**config.mk**
```make
export PLATFORM = asap7
export DESIGN_NAME = cell_config_writer
export DESIGN_NICKNAME = d
export VERILOG_FILES = /design/src/rtl/cfg_pkg.sv /design/src/rtl/nibble_unpacker.sv /design/src/rtl/cell_config_writer.sv
export SDC_FILE = /design/constraint.sdc
export NUM_CORES = 1
export LEC_CHECK = 0
export CAP_MARGIN = 5
export CORE_ASPECT_RATIO = 1.1
export CORE_UTILIZATION = 58
export CORNER = TC
export CTS_CLUSTER_SIZE = 10
export DETAILED_ROUTE_END_ITERATION = 16
export DONT_BUFFER_PORTS = 1
export GPL_TIMING_DRIVEN = 0
export PLACE_DENSITY = 0.76
export SLEW_MARGIN = 20
export SYNTH_ARGS = -nofsm -noshare
export SYNTH_HDL_FRONTEND = slang
export SYNTH_SLANG_ARGS = --single-unit
```
**constraint.sdc**
```tcl
# times in ps, capacitances in fF
create_clock -name clk -period 470 [get_ports clk]
set_input_delay 94 -clock clk [delete_from_list [all_inputs] [get_ports clk]]
set_output_delay 94 -clock clk [all_outputs]
set_load 3 [all_outputs]
```
**src/rtl/cfg_pkg.sv**
```systemverilog
// rtl/cfg_pkg.sv - shared types and constants for the cell configuration path
// Contents: FSM state enum, cell RAM width, cell RAM bit positions (shared with the cell array).
package cfg_pkg;

  localparam int CELL_RAM_W = 4;

  // Bit positions inside the 4-bit cell RAM word {STATE, NULL, RAM1, RAM0}
  localparam int RAM0      = 0;
  localparam int RAM1      = 1;
  localparam int NULL_BIT  = 2;
  localparam int STATE_BIT = 3;

  typedef enum logic [2:0] {
    ST_IDLE,
    ST_FETCH,
    ST_SETUP,
    ST_STROBE,
    ST_DONE
  } state_e;

endpackage

```
**src/rtl/nibble_unpacker.sv**
```systemverilog
// rtl/nibble_unpacker.sv - genome word register with 4-bit nibble select
// Ports:
//   clk, rst_n : clock, asynchronous active-low reset
//   load_i     : capture data_i into the word register this cycle
//   data_i     : incoming packed word
//   sel_i      : nibble index to present on nibble_o
//   nibble_o   : selected nibble (taken from data_i while loading so the
//                first nibble is available in the capture cycle)
module nibble_unpacker
  import cfg_pkg::*;
#(
  parameter int DATA_W = 32,
  parameter int NIB_W  = 3
) (
  input  logic                  clk,
  input  logic                  rst_n,
  input  logic                  load_i,
  input  logic [DATA_W-1:0]     data_i,
  input  logic [NIB_W-1:0]      sel_i,
  output logic [CELL_RAM_W-1:0] nibble_o
);

  logic [DATA_W-1:0] word_q;
  logic [DATA_W-1:0] src;

  always_ff @(posedge clk or negedge rst_n) begin
    if (!rst_n) begin
      word_q <= '0;
    end else if (load_i) begin
      word_q <= data_i;
    end
  end

  assign src      = load_i ? data_i : word_q;
  assign nibble_o = src[sel_i*CELL_RAM_W +: CELL_RAM_W];

endmodule

```
**src/rtl/cell_config_writer.sv**
```systemverilog
// rtl/cell_config_writer.sv - unpacks genome words into per-cell RAM writes with one-hot strobes
// Optional feature macro: CFG_CHECKSUM_EN (adds cfg_checksum output).
// Ports:
//   clk, rst_n       : clock, asynchronous active-low reset
//   start, abort     : begin a full array load / cancel the current load
//   in_data/in_valid/in_ready : packed genome word stream
//   cell_ram         : broadcast RAM-set value {STATE, NULL, RAM1, RAM0}
//   cell_write_en    : one-hot per-cell write strobe
//   cell_index       : cell currently being written
//   busy, done       : load in progress / one-cycle completion pulse
//   cfg_checksum     : XOR of all strobed nibbles (CFG_CHECKSUM_EN only)
module cell_config_writer
  import cfg_pkg::*;
#(
  parameter int N_CELLS = 64,
  parameter int DATA_W  = 32
) (
  input  logic                         clk,
  input  logic                         rst_n,
  input  logic                         start,
  input  logic                         abort,
  input  logic [DATA_W-1:0]            in_data,
  input  logic                         in_valid,
  output logic                         in_ready,
  output logic [CELL_RAM_W-1:0]        cell_ram,
  output logic [N_CELLS-1:0]           cell_write_en,
  output logic [$clog2(N_CELLS)-1:0]   cell_index,
  output logic                         busy,
`ifdef CFG_CHECKSUM_EN
  output logic [CELL_RAM_W-1:0]        cfg_checksum,
`endif
  output logic                         done
);

  localparam int CPW   = DATA_W / CELL_RAM_W;
  localparam int IDX_W = $clog2(N_CELLS);
  localparam int NIB_W = (CPW > 1) ? $clog2(CPW) : 1;
  localparam logic [IDX_W-1:0] LAST_IDX = IDX_W'(N_CELLS - 1);
  localparam logic [NIB_W-1:0] LAST_NIB = NIB_W'(CPW - 1);

  state_e                  state_q, state_d;
  logic [IDX_W-1:0]        idx_q, idx_d;
  logic [NIB_W-1:0]        nib_q, nib_d;
  logic                    in_ready_q, in_ready_d;
  logic                    busy_q, busy_d;
  logic                    done_q, done_d;
  logic [CELL_RAM_W-1:0]   cell_ram_q, cell_ram_d;
  logic [N_CELLS-1:0]      we_q, we_d;
  logic                    word_load;
  logic [CELL_RAM_W-1:0]   nibble;

  nibble_unpacker #(
    .DATA_W (DATA_W),
    .NIB_W  (NIB_W)
  ) u_unpack (
    .clk      (clk),
    .rst_n    (rst_n),
    .load_i   (word_load),
    .data_i   (in_data),
    .sel_i    (nib_d),
    .nibble_o (nibble)
  );

  always_comb begin
    state_d   = state_q;
    idx_d     = idx_q;
    nib_d     = nib_q;
    word_load = 1'b0;
    unique case (state_q)
      ST_IDLE: begin
        if (start) begin
          state_d = ST_FETCH;
          idx_d   = '0;
        end
      end
      ST_FETCH: begin
        if (in_valid && in_ready_q) begin
          word_load = 1'b1;
          nib_d     = '0;
          state_d   = ST_SETUP;
        end
      end
      ST_SETUP: state_d = ST_STROBE;
      ST_STROBE: begin
        if (idx_q == LAST_IDX) begin
          // Unused upper nibbles of a partial last word are simply dropped.
          state_d = ST_DONE;
          idx_d   = '0;
        end else begin
          idx_d = idx_q + 1'b1;
          if (nib_q == LAST_NIB) begin
            state_d = ST_FETCH;
          end else begin
            nib_d   = nib_q + 1'b1;
            state_d = ST_SETUP;
          end
        end
      end
      ST_DONE: state_d = ST_IDLE;
      default: state_d = ST_IDLE;
    endcase

    // abort wins over start and over a same-cycle word handshake
    if (abort && (state_q != ST_IDLE)) begin
      state_d   = ST_IDLE;
      idx_d     = '0;
      word_load = 1'b0;
    end

    // Outputs are decoded from the next state so they register in step with it.
    in_ready_d = (state_d == ST_FETCH);
    busy_d     = (state_d == ST_FETCH) || (state_d == ST_SETUP) || (state_d == ST_STROBE);
    done_d     = (state_d == ST_DONE);
    we_d       = '0;
    if (state_d == ST_STROBE) we_d[idx_q] = 1'b1;
    // cell_ram only changes on entry to SETUP, so it is stable a full cycle before the strobe.
    cell_ram_d = (state_d == ST_SETUP) ? nibble : cell_ram_q;
  end

  always_ff @(posedge clk or negedge rst_n) begin
    if (!rst_n) begin
      state_q    <= ST_IDLE;
      idx_q      <= '0;
      nib_q      <= '0;
      in_ready_q <= 1'b0;
      busy_q     <= 1'b0;
      done_q     <= 1'b0;
      cell_ram_q <= '0;
      we_q       <= '0;
    end else begin
      state_q    <= state_d;
      idx_q      <= idx_d;
      nib_q      <= nib_d;
      in_ready_q <= in_ready_d;
      busy_q     <= busy_d;
      done_q     <= done_d;
      cell_ram_q <= cell_ram_d;
      we_q       <= we_d;
    end
  end

  assign in_ready      = in_ready_q;
  assign busy          = busy_q;
  assign done          = done_q;
  assign cell_ram      = cell_ram_q;
  assign cell_write_en = we_q;
  assign cell_index    = idx_q;

`ifdef CFG_CHECKSUM_EN
  logic [CELL_RAM_W-1:0] csum_q;

  always_ff @(posedge clk or negedge rst_n) begin
    if (!rst_n) begin
      csum_q <= '0;
    end else if ((state_q == ST_IDLE) && start) begin
      csum_q <= '0;
    end else if (state_q == ST_STROBE) begin
      csum_q <= csum_q ^ cell_ram_q;
    end
  end

  assign cfg_checksum = csum_q;
`endif

endmodule

```
After elaboration in Yosys (flattened, before gate mapping)
Cells that the tools add are included.
{"block": "word_totals", "ff_bits": 115, "in_bits": 37, "out_inout_bits": 77, "elab_cells": 54}
{"block": "classes", "addsub": 2, "n_lt_le_gt_ge": 2, "eq_ne": 10, "shifts": 1, "muxes": 21, "n_reduce_logical": 9}
{"operator": "$mux 64", "count": 1}
{"operator": "$mux 32", "count": 1}
{"operator": "$shiftx 32x6->4", "count": 1}
{"operator": "$mux 3", "count": 7}
{"operator": "$mux 6", "count": 3}
{"operator": "$eq 3x2->1 const B", "count": 4}
{"operator": "$pmux 3 s4", "count": 1}
{"operator": "$pmux 6 s2", "count": 1}
{"operator": "$lt 6x7->1 const B", "count": 1}
{"operator": "$add 6x1->6 const B", "count": 1}
{"operator": "$demux 1 s6", "count": 1}
{"operator": "$eq 3x1->1 const B", "count": 2}
{"operator": "$eq 3x3->1 const B", "count": 2}
{"operator": "$eq 6x6->1 const B", "count": 1}
{"operator": "$ge 6x1->1 const B", "count": 1}
{"operator": "$pmux 3 s2", "count": 1}
{"operator": "$reduce_bool 3->1", "count": 2}
{"operator": "$mux 1", "count": 4}
{"operator": "$add 3x1->3 const B", "count": 1}
{"operator": "$logic_and 1x1->1", "count": 3}
{"operator": "$logic_not 3->1", "count": 1}
{"operator": "$ne 3x3->1 const B", "count": 1}
{"operator": "$logic_or 1x1->1", "count": 2}
{"operator": "$mux 2", "count": 1}
{"operator": "$reduce_and 2->1", "count": 1}

Depth between registers and ports, before layout
Gate-level depths: netlist of the first run.
{"block": "logic_depth", "depth_word": 8, "ltp_mapped": 10, "mapped_depth_nobuf": 8}

Cells and area by module
A second synthesis of the first run with hierarchy kept.
{"block": "hier_totals", "hier_cells": 491, "hier_area_um2": 79.388}
{"mod": "cell_config_writer", "instances": 1, "cells_each": 337, "area_per_inst_um2": 55.185, "seq_area_each_um2": 31.464}
{"mod": "nibble_unpacker", "instances": 1, "cells_each": 154, "area_per_inst_um2": 24.203, "seq_area_each_um2": 12.131}

Least setup slack after synthesis of the first run
Ideal clock, no wire load.
{"block": "synth_timing", "path_kind": "register to register", "from": "reg in_ready_q, in the netlist in_ready", "to": "reg we_q[16], in the netlist cell_write_en[16]", "setup_time_ps": 21.8, "arrival_time_ps": 319.1, "t_required_ps": 448.2, "slack_ps": 129.1, "path_stages_with_launch": 10, "n_path_buf": 2, "period_less_slack_ps": 340.9, "cell_sequence": "DFFASRHQNx1 -> INVx2 -> AND4x2 -> OA21x2 -> OA21x2 -> BUFx6f -> AND2x4 -> BUFx6f -> AND4x2 -> AND4x2"}
{"block": "synth_between", "elab_chain_cells": 6}
{"element": "start, declared", "line": "cell_config_writer.sv:44", "source": "logic in_ready_q, in_ready_d;"}
{"element": "start signal, assigned", "line": "cell_config_writer.sv:134", "source": "in_ready_q <= in_ready_d;"}
{"element": "$logic_and 1x1->1", "line": "cell_config_writer.sv:77", "source": "if (in_valid && in_ready_q) begin"}
{"element": "$mux 3", "line": "cell_config_writer.sv:77"}
{"element": "$pmux 3 s4", "line": "cell_config_writer.sv:69", "source": "unique case (state_q)"}
{"element": "$mux 3", "line": "cell_config_writer.sv:104", "source": "if (abort && (state_q != ST_IDLE)) begin"}
{"element": "via state_d[1]", "line": "cell_config_writer.sv:41", "source": "state_e state_q, state_d;"}
{"element": "$eq 3x2->1", "line": "cell_config_writer.sv:115", "source": "if (state_d == ST_STROBE) we_d[idx_q] = 1'b1;"}
{"element": "$mux 64", "line": "cell_config_writer.sv:115"}
{"element": "via we_d[16]", "line": "cell_config_writer.sv:48", "source": "logic [N_CELLS-1:0] we_q, we_d;"}
{"element": "end signal, assigned", "line": "cell_config_writer.sv:138", "source": "we_q <= we_d;"}
{"element": "end, declared", "line": "cell_config_writer.sv:48"}
The timed path passes the listed nets, and every way through them passes these cells.
A chain may end at the register's enable or synchronous reset.

Worst setup path in the final report of the first run
{"block": "layout_timing", "from": "reg in_ready_q, in the netlist in_ready", "to": "reg we_q[0], in the netlist cell_write_en[0]"}
The elaborated chain is that of the path after synthesis.

==> results of run 1 <==
## power by group
group / leakage (nW) / internal (W) / switching (W)
clock network: 7.48 / 0.000194 / 0.000135
logic: 37.2 / 0.000198 / 0.000210
registers: 18.0 / 0.000290 / 0.0000318
total: 62.7 / 0.000682 / 0.000378
## cell families (layout without fill, tap and decap cells)
kind of cell	after synthesis	count (layout)	share of synthesized area [%]
other cells	1	114	0.0553
compound gates	111	111	15.8
buf+inv	122	156	8.77
flops	114	114	54.6
simple gates	176	176	20.7
## metal layers
metal | vias up | GRT usage (%) | share of wire, %
M1 | 1900 | - | -
M2 | 2765 | 21.3 | 33
M3 | 330 | 21.4 | 52
M4 | 71 | 4.26 | 10
M5 | 0 | 3.27 | 3.9
M6 | 0 | 0 | 0
M7 | - | 0 | 0
## sequential cells by signal, indices dropped and copies added, names as in the netlist
name and cells:
done 1, state_q 2, cell_write_en 64, cell_ram 4, nib_q 3, cell_index 6, busy 1, in_ready 1
u_unpack.word_q 32
## area by class of cell
type	instances	area (sq um)
plain buffers	30	2.74
clock buffers	21	4.13
clock inverters	11	1.74
fillers	668	41.3
inverters	92	4.20
multi-input cells	287	28.9
flip-flops and latches	114	43.2
well taps	90	2.62
tie cells	114	4.99
repair buffers	2	0.612
## cells in the final DEF, fill, tap and decap left out, types with 4 or more instances in the layout
master,netlist,layout
DFFASRHQNx1,114,114
TIEHIx1,1,114
INVx1,86,86
AND2x2,57,57
AND3x1,41,41
OAI21x1,34,34
OA21x2,23,23
AO21x1,23,23
OR3x1,21,21
AND4x1,21,21
BUFx10,0,18
BUFx2,16,16
NAND2x1,11,11
AOI21x1,9,9
BUFx3,8,8
OA211x2,7,7
BUFx6f,6,6
OR4x1,6,6
INVx4,1,5
AND4x2,5,5
AND5x1,4,4
AO221x1,4,4
## per-stage QoR
stage	utilization (%)	cells	setup slack (ps)	total power, W	hold WS (ps)
after floorplan	-	637	129	0.000684	55.4
after global placement	64.5	727	108	0.000722	57.0
after detailed placement	64.5	727	105	0.000727	58.0
after CTS	69.0	760	101	0.00106	13.1
after global routing	69.3	761	91.9	0.00109	10.7
final	69.3	761	101	0.00106	14.6
## worst paths after layout
kind	start	end	slack, ps	cells after the start
max	in_ready$_DFF_PN0_	cell_write_en[0]$_DFF_PN0_	101	9
min	in_data[13]	u_unpack.word_q[13]$_DFF_PN0_	15	2
max in group asynchronous	rst_n	u_unpack.word_q[13]$_DFF_PN0_	358	2
min reg2reg	u_unpack.word_q[30]$_DFF_PN0_	u_unpack.word_q[30]$_DFF_PN0_	58	1
max reg2reg	in_ready$_DFF_PN0_	cell_write_en[0]$_DFF_PN0_	101	9
min in group asynchronous	rst_n	u_unpack.word_q[0]$_DFF_PN0_	15	1
## critical path: cells and delay by family, from the launching register on
kind | cells | cell delay, ps
AO/OA/AOI/OAI | 2 | 53
buffers and inverters | 3 | 66
flip-flops | 1 | 73
AND/OR/NAND/NOR | 4 | 154
## synthesized netlist by cell type, drive strengths merged
cell type	n	share of area (%)
OAI21	34	5.0
OA211	7	1.0
AO22	4	0.72
NOR2	3	0.33
BUF	30	3.5
AO32	1	0.15
AO211	1	0.29
AO221	4	0.74
AND3	42	4.7
INV	92	5.3
OR2	1	0.11
TIEHI	1	0.055
OR4	6	0.77
OAI22	1	0.18
AND5	4	0.59
AOI211	1	0.22
AO21	23	2.5
NAND2	11	1.2
DFFASRHQN	114	55
OA21	23	3.0
NOR3	3	0.61
AND2	59	6.7
AOI21	9	1.3
OA222	3	0.66
AND4	26	3.4
OR3	21	2.3
==> impl_results.md, run 1 <==
- Port Buf Inserts: 0
- Sequential-to-total area share from yosys stat: between 50 and 60%
- Mapped Area: between 70 and 80 sq um
- Hold Path Class: primary input to flop
- Core footprint: approximately 130 sq um
- H-Tree Depth: 4
- WL final: about 1500 um
- Vias per std cell: ~6.7
- Total GRT Usage: between 10% and 20%
- M4 routed WL: ~160 um
- Routed vias: approximately 5100
- # clock sinks: 114
- Crit-path cells: INVx2, AND4x2, OA21x2, OA21x2, BUFx6f, AND2x4, BUFx6f, AND4x2, AND4x2
- Area post-placement: 86.7 sq um
- Area Growth Syn to Fin: 17.7%
- Crit path max fanout: 10
- Design Area, Final: a little over 90 sq um
- Avg Inst Size Synth: roughly 0.15 sq um
- Antenna Nets Post-Route: 0
- Worst skew pair latency: about 83 ps
- Die area: around 190 sq um
- Hold Buf Count CTS: 1
- Max clock buf depth: 2
- Fmax achieved: 2710 MHz
- RSZ-0062 raised after global routing: false
- Post-CTS Setup Inserts: 0
- Detail Placement HPWL: roughly 1100 um
- M2 WL: approximately 500 um
- CP Launch Type: flop
- CTS root buf: BUFx4
- Global route overflow: 0
- Fin crit period: 369 ps
- DR WL/cell: about 2.0 um
- Crit Path Category: flop to flop
- Final Cycle Share: 78.5%
- Clock skew: ~5.5 ps
- Iteration-0 DRC Markers: between 100 and 150
- Tightest Pin Transition: about 110 ps
- Endpoints failing setup: 0
- Library cells used by synthesis: 36
- Endpoint class of the critical path: flop
- Fin nets: 695
- Top-Level Pins: between 100 and 150
- Peak VDD IR: roughly 5.2 mV
- Pin count of the biggest net entering global routing: roughly 120
- DRC Markers: 0
- Cells after Synth: 524
- CP Data Required Time: 532 ps
- Initial core utilization: a little under 60%
- First-pass GRT wire length: approximately 2500 um
- M3 Routed Length: 799 um
- Status: complete, no violations
- Clock transition at path regs: about 15 ps
- Final GP Congestion: 0.546
- Crit path DAT: around 430 ps
- Die width: 13.1 um
- Setup_tns: 0 ps
- Seq cells post-synth: between 100 and 150
- Final hold vios: 0
- Max stage delay on crit path: approximately 73 ps
- Static leakage: 62.7 nW
- # Max-Cap Violations: 0
- Total CTS buffers: 17
- PD cells: 11400 mW/mm^2
- Ant. Diodes: 0
- DRT Pass-1 Iters: 4
- Max_slew headroom: between 60% and 70%
- YS warnings: 1
- Crit-path most repeated cell: AND4x2
- Number of global-route vias before repair: 4874
- Die Y: 14.3 um
- Slew Viols, Final: 0
- # rows: between 40 and 50
- CTS tree: built
- Slowest cell on crit path: DFFASRHQNx1
- Ratio of cells with drive above 1 in the final layout: about a quarter
Power figures use the tool's default switching activity.
==> run 2, diff against run 1 <==
==> constraint.sdc (replaced) <==
# times in ps, capacitances in fF
create_clock -name clk -period 380 [get_ports clk]
set_input_delay 76 -clock clk [delete_from_list [all_inputs] [get_ports clk]]
set_output_delay 76 -clock clk [all_outputs]
set_load 3 [all_outputs]
==> run 2 against run 1 <==
  * Fmax hardly changed
  * Routed wire length grew 0.53%
  * Critical endpoint is now cell_write_en[16]$_DFF_PN0_
  * Sequential cell count unchanged
  * Critical path depth did not move
  * Worst hold slack worse by 1.4 ps
  * Sequential share of layout area is 0.50 points lower
  * Core utilization up 0.76 points
  * Cell area is 1.1% higher
==> impl_results.md, run 2 (synthesis gave the netlist of run 1 again) <==
- Status: complete, no violations
- PD cells: 13900 mW/mm^2 (+23%)
- Worst skew pair latency: 83 ps (about the same)
- Slew Viols, Final: 0 (unchanged)
- Worst Path Buf+Inv: 3 (unchanged)
- Peak VDD IR: 6.49 mV (+24%)
- H-Tree Depth: 4 (unchanged)
- Total GRT Usage: 10.3% (about the same)
- Endpoints failing setup: 0 (unchanged)
- Post-layout util: 70.0% (+0.76 points)
- Fin nets: 709 (+2.0%)
- Antenna Nets Post-Route: 0 (unchanged)
- Internal: 0.000845 W (+24%)
- Crit-path cells: INVx2, AND4x2, OA21x2, OA21x2, BUFx6f, AND2x4, BUFx6f, AND4x2, AND4x2
- Final GP Congestion: 0.546 (unchanged)
- CP Launch Type: flop
- Number of global-route vias before repair: 4895 (+0.43%)
- Hold Path Class: primary input to async pin
- WL final: 1530 um (+0.53%)
- Die width: 13.1 um (unchanged)
- DRT Pass-1 Iters: 4 (unchanged)
- Clock transition at path regs: 15 ps (about the same)
- Max stage delay on crit path: 73 ps (about the same)
- Crit Path Category: flop to flop
- First-pass GRT wire length: 2490 um (+0.12%)
- Comb power frac: 38.7% (+0.2 points)
- CTS tree: built
- Switch Pwr: 0.000469 W (+24%)
- Slowest cell on crit path: DFFASRHQNx1
- Area Growth Syn to Fin: 19.0%
- Max_slew headroom: 68.2% (+2.2 points)
- Global route overflow: 0 (unchanged)
- Final hold vios: 0 (unchanged)
- Detail Placement HPWL: 1130 um (unchanged)
- Largest register FFs: 64 (unchanged)
- Switching Share: 35.7% (about the same)
- Static leakage: 63.6 nW (+1.5%)
- Core footprint: 135 sq um (unchanged)
- Reg-to-reg slack, setup: 11 ps (-90 ps)
- Vias per std cell: 6.63 (-0.33%)
- Crit path DAT: 431 ps (about the same)
- Clock skew: 5.55 ps (+0.0615 ps)
- Endpoint class of the critical path: flop
- Tightest Pin Transition: 102 ps (-7.01 ps)
- Total CTS buffers: 17 (unchanged)
- CTS root buf: BUFx4
- Ant. Diodes: 0 (unchanged)
- Most frequent cells in the layout: 114 x DFFASRHQNx1, 114 x TIEHIx1, 86 x INVx1
- Clock Power Share: 31.0% (about the same)
- Routed vias: 5142 (+1.5%)
- Initial core utilization: 58.8% (unchanged)
- Fin crit period: 369 ps (-0.247 ps)
- Pin count of the biggest net entering global routing: 115 (unchanged)
- Die area: 187 sq um (unchanged)
- Final Cycle Share: 97.0% (+19 points)
- Ratio of cells with drive above 1 in the final layout: 27.3% (+1.5 points)
- Fmax achieved: 2710 MHz (about the same)
- RSZ-0062 raised after global routing: false
- Die Y: 14.3 um (unchanged)
- Iteration-0 DRC Markers: 117 (-7.9%)
- Crit-path most repeated cell: AND4x2
- # clock sinks: 114 (unchanged)
- DR WL/cell: 1.98 um (-1.3%)
- DRC Markers: 0 (unchanged)
- Register share of total power: 30.3% (about the same)
- Setup_tns: 0 ps (unchanged)
- CP Data Required Time: 442 ps (-90 ps)
- Max clock buf depth: 2 (unchanged)
- # rows: 45 (unchanged)
- Crit path max fanout: 10 (unchanged)
- Delay-heaviest family, CP: simple AND/OR/NAND/NOR gates
- Port Buf Inserts: 0 (unchanged)
- Top-Level Pins: 114 (unchanged)
- # Max-Cap Violations: 0 (unchanged)
==> run 2: cell count changes in the layout (fill, tap and decap cells not counted), sizes merged <==
cell	previous run	this run
BUF	53	67
==> run 2: final cells by class <==
cell class / instances / area, sq um
inverter: 92 / 4.20
buffer: 30 / 2.74
clock buffer: 21 / 4.13
tie: 114 / 4.99
timing repair buffer: 16 / 1.63
fill: 662 / 40.3
clock inverter: 11 / 1.74
sequential: 114 / 43.2
multi-input combinational: 287 / 28.9
tap: 90 / 2.62
==> run 2: timing repair <==
| item | in CTS | in global routing |
|---|---|---|
| endpoints found under the hold margin | 117 | 49 |
| setup buffers | 0 | 0 |
| hold buffers | 4 | 11 |
==> run 2: power groups by stage <==
stage | clock [W] | combinational, W | sequential [W]
after floorplan | 0 | 0.000446 | 0.000400
after global placement | 0 | 0.000490 | 0.000403
after detailed placement | 0 | 0.000495 | 0.000404
after CTS | 0.000411 | 0.000504 | 0.000398
after global routing | 0.000424 | 0.000531 | 0.000402
final | 0.000408 | 0.000508 | 0.000398
==> run 2: through the flow <==
step	cells	hold WS, ps	instance area [sq um]	setup slack [ps]	power [W]
2_1_floorplan	637	54.8	84.1	39.1	0.000846
3_3_place_gp	727	57.0	86.7	17.9	0.000893
3_5_place_dp	727	57.6	86.7	15.5	0.000899
4_1_cts	763	0.0681	93.0	11.4	0.00131
5_1_grt	775	10.6	94.2	1.93	0.00136
6_report	775	13.3	94.2	11.4	0.00131
==> run 2: per-layer routing <==
layer | GRT usage [%] | up-vias | wire length [um]
M1 | - | 1928 | -
M3 | 21.4 | 324 | 803
M2 | 21.3 | 2826 | 508
M7 | 0 | - | 0
M6 | 0 | 0 | 0
M4 | 4.28 | 64 | 161
M5 | 3.29 | 0 | 58
==> run 2: final timing paths <==
kind                                                     from                             to  cells past startpoint
worst min register to register  u_unpack.word_q[30]$_DFF_PN0_  u_unpack.word_q[30]$_DFF_PN0_                      1
worst max-delay path                       in_ready$_DFF_PN0_    cell_write_en[16]$_DFF_PN0_                      9
max in group asynchronous                               rst_n  u_unpack.word_q[25]$_DFF_PN0_                      3
worst min-delay path                                    rst_n   u_unpack.word_q[0]$_DFF_PN0_                      2
worst max register to register             in_ready$_DFF_PN0_    cell_write_en[16]$_DFF_PN0_                      9
min in group clk                                  in_data[13]  u_unpack.word_q[13]$_DFF_PN0_                      3
==> run 2: worst register-to-register path, stage delays in order (launching register included) <==
cell         delay, ps
DFFASRHQNx1         73
INVx2               28
AND4x2              49
OA21x2              31
OA21x2              23
BUFx6f              19
AND2x4              20
BUFx6f              20
AND4x2              48
AND4x2              38
==> run 3, diff against run 2 <==
--- a/config.mk
+++ b/config.mk
@@ -7,13 +7,13 @@
 export LEC_CHECK = 0
 export CAP_MARGIN = 5
 export CORE_ASPECT_RATIO = 1.1
-export CORE_UTILIZATION = 58
+export CORE_UTILIZATION = 57
 export CORNER = TC
 export CTS_CLUSTER_SIZE = 10
 export DETAILED_ROUTE_END_ITERATION = 16
 export DONT_BUFFER_PORTS = 1
 export GPL_TIMING_DRIVEN = 0
-export PLACE_DENSITY = 0.76
+export PLACE_DENSITY = 0.75
 export SLEW_MARGIN = 20
 export SYNTH_ARGS = -nofsm -noshare
 export SYNTH_HDL_FRONTEND = slang
==> constraint.sdc (replaced) <==
# times in ps, capacitances in fF
create_clock -name clk -period 305 [get_ports clk]
set_input_delay 61 -clock clk [delete_from_list [all_inputs] [get_ports clk]]
set_output_delay 61 -clock clk [all_outputs]
set_load 3 [all_outputs]
==> run 3 against run 2 <==
  * The run now ends with negative setup slack unresolved
  * Largest cell class unchanged
  * Routed wire length up 8.7%
  * Register-to-register slack worse by 43 ps
  * Cell area grew 7.7%
  * Via count grew 8.5%
  * Clock skew down 0.43 ps
  * Sequential power up 25%
  * Core utilization grew 4.7 points
  * Final cell count increased by 6.2%
==> impl_results.md, run 3 (synthesis gave the netlist of run 1 again) <==
- Status: complete, but fails checks
- Failing checks: negative setup slack
- First-pass GRT wire length: 2510 um (+0.72%)
- Setup_tns: -452 ps (-452 ps)
- H-Tree Depth: 4 (unchanged)
- Fin nets: 758 (+6.9%)
- CTS root buf: BUFx4
- Delay-heaviest family, CP: simple AND/OR/NAND/NOR gates
- Antenna Nets Post-Route: 0 (unchanged)
- Crit. Startpoint: done$_DFF_PN0_
- Crit-path most repeated cell: BUFx6f
- Area Growth Syn to Fin: 28.2%
- Clock transition at path regs: 14 ps (-2 ps)
- # clock sinks: 114 (unchanged)
- Crit path to: cell_ram[3]$_DFFE_PN0P_
- DR WL/cell: 2.02 um (+2.3%)
- Static leakage: 79.7 nW (+25%)
- Crit path max fanout: 8 (-2)
- Final GP Congestion: 0.558 (+2.2%)
- Die area: 190 sq um (+1.5%)
- Die width: 13.2 um (+0.74%)
- Total GRT Usage: 10.3% (+0.064 points)
- Final hold vios: 0 (unchanged)
- DRT Pass-1 Iters: 4 (unchanged)
- Port Buf Inserts: 0 (unchanged)
- Worst skew pair latency: 82 ps (about the same)
- Ratio of cells with drive above 1 in the final layout: 34.1% (+6.8 points)
- Clock skew: 5.11 ps (-0.434 ps)
- Design Area, Final: 101 sq um (+7.7%)
- Top-Level Pins: 114 (unchanged)
- Fin crit period: 337 ps (-31.6 ps)
- Endpoint class of the critical path: flop
- Final Power: 0.00177 W (+34%)
- Most frequent cells in the layout: 114 x DFFASRHQNx1, 114 x TIEHIx1, 83 x INVx1
- Worst Path Buf+Inv: 4 (+1)
- Endpoints failing setup: 48 (+48)
- FF-to-FF End: cell_ram[3]$_DFFE_PN0P_
- Slew Viols, Final: 0 (unchanged)
- Slowest cell on crit path: DFFASRHQNx1
- Area post-placement: 87.4 sq um (+0.76%)
- Vias per std cell: 6.78 (+2.1%)
- RSZ-0062 raised after global routing: true
- CTS tree: built
- Busiest grt layer: M3
- Detail Placement HPWL: 1130 um (-0.69%)
- M2 WL: 515 um (+1.4%)
- CP Data Required Time: 367 ps (-75 ps)
- M3 Routed Length: 915 um (+14%)
- Crit path DAT: 399 ps (-32 ps)
- Number of global-route vias before repair: 5138 (+5.0%)
- Initial core utilization: 58.3% (-0.57 points)
- M2 Resource Use GR: 19.8% (-1.5 points)
- Total CTS buffers: 17 (unchanged)
- Peak VDD IR: 7.93 mV (+22%)
- Max stage delay on crit path: 59 ps (-14 ps)
- Stages on worst setup path: 10 (+1)
- Fmax achieved: 2970 MHz (+9.4%)
- PD cells: 17400 mW/mm^2 (+25%)
- Reg2Reg Depth: 10 (+1)
- Setup WS pre-CTS: -58.4 ps (-73.9 ps)
- Pin count of the biggest net entering global routing: 115 (unchanged)
- CP Launch Type: flop
- DRC Markers: 0 (unchanged)
- Die Y: 14.4 um (+0.74%)
- Hold Path Class: primary input to async pin
- Core footprint: 136 sq um (+0.98%)
- M4 GRT Util: 3.84% (-0.44 points)
- Final hold slack: 1.81 ps (-11.4 ps)
- # Max-Cap Violations: 0 (unchanged)
- Crit Path Category: flop to flop
- Iteration-0 DRC Markers: 101 (-14%)
- Max_slew headroom: 25.3% (-43 points)
- GR Util M3: 22.9% (+1.4 points)
- WL final: 1660 um (+8.7%)
- # rows: 45 (unchanged)
- M4 routed WL: 161 um (unchanged)
- Largest register FFs: 64 (unchanged)
- Final Cycle Share: 111% (+13 points)
- Ant. Diodes: 0 (unchanged)
- Post-route setup slack: -32.0 ps (-43.4 ps)
- Routed vias: 5577 (+8.5%)
- Reg-to-reg slack, setup: -32 ps (-43 ps)
- Max clock buf depth: 2 (unchanged)
- Tightest Pin Transition: 239 ps (+137 ps)
- Global route overflow: 0 (unchanged)
- Crit-path cells: BUFx6f, INVx5, OR3x2, OR4x1, AND2x4, INVx4, BUFx6f, AO21x1, OA222x2, AO22x2
- RR Startpoint: done$_DFF_PN0_
==> run 3: worst min path at each step <==
stage | startpoint | endpoint | slack [ps] | depth (start not counted)
3_3_place_gp | rst_n | cell_write_en[5]$_DFF_PN0_ | 42 | 0
4_1_cts | rst_n | cell_write_en[45]$_DFF_PN0_ | 1 | 1
6_report | rst_n | cell_write_en[4]$_DFF_PN0_ | 2 | 2
2_1_floorplan | rst_n | busy$_DFF_PN0_ | 40 | 0
5_1_grt | in_data[21] | u_unpack.word_q[21]$_DFF_PN0_ | 1 | 2
3_5_place_dp | rst_n | cell_write_en[45]$_DFF_PN0_ | 42 | 0
==> run 3: worst register-to-register path, stage delays in order, from the launching register on <==
cell and delay [ps]:
DFFASRHQNx1 59, BUFx6f 24, INVx5 11, OR3x2 41, OR4x1 51, AND2x4 29, INVx4 10, BUFx6f 19
AO21x1 21, OA222x2 33, AO22x2 21
==> run 3: metrics by stage <==
step | instances | utilization, %
final | 823 | 74.7
after global routing | 823 | 74.7
after CTS | 805 | 71.9
after detailed placement | 727 | 64.3
after global placement | 727 | 64.3
after floorplan | 637 | -
==> run 3: power by group <==
part	switching (W)	total (W)	internal, W
combinational	0.000370	0.000779	0.000409
sequential	0.0000486	0.000496	0.000448
clock	0.000185	0.000491	0.000307
total	0.000603	0.00177	0.00116
==> run 3: what timing repair did <==
item / 4_1_cts / 5_1_grt
setup buffers: 31 / 9
hold buffers: 17 / 7
endpoints found under the setup margin: 68 / 66
hold endpoints to repair: 129 / 39
cloned: 0 / 2
pin swaps: 16 / 20
==> run 3: cell type report <==
class                      instances  area, sq um
inverter                          92         4.34
clock buffer                      24         4.48
buffer                            29         3.89
clock inverter                     7        0.554
multi-input combinational        287         31.1
tie                              114         4.99
tap                               90         2.62
fill                             657         34.4
sequential                       114         43.2
timing repair buffer              66         6.28
==> run 3: routing by layer <==
| metal | share of wire [%] | vias to the layer above |
|---|---|---|
| M3 | 55 | 375 |
| M6 | 0 | 0 |
| M1 | - | 2024 |
| M5 | 4.3 | 0 |
| M7 | 0 | - |
| M4 | 9.7 | 80 |
| M2 | 31 | 3098 |
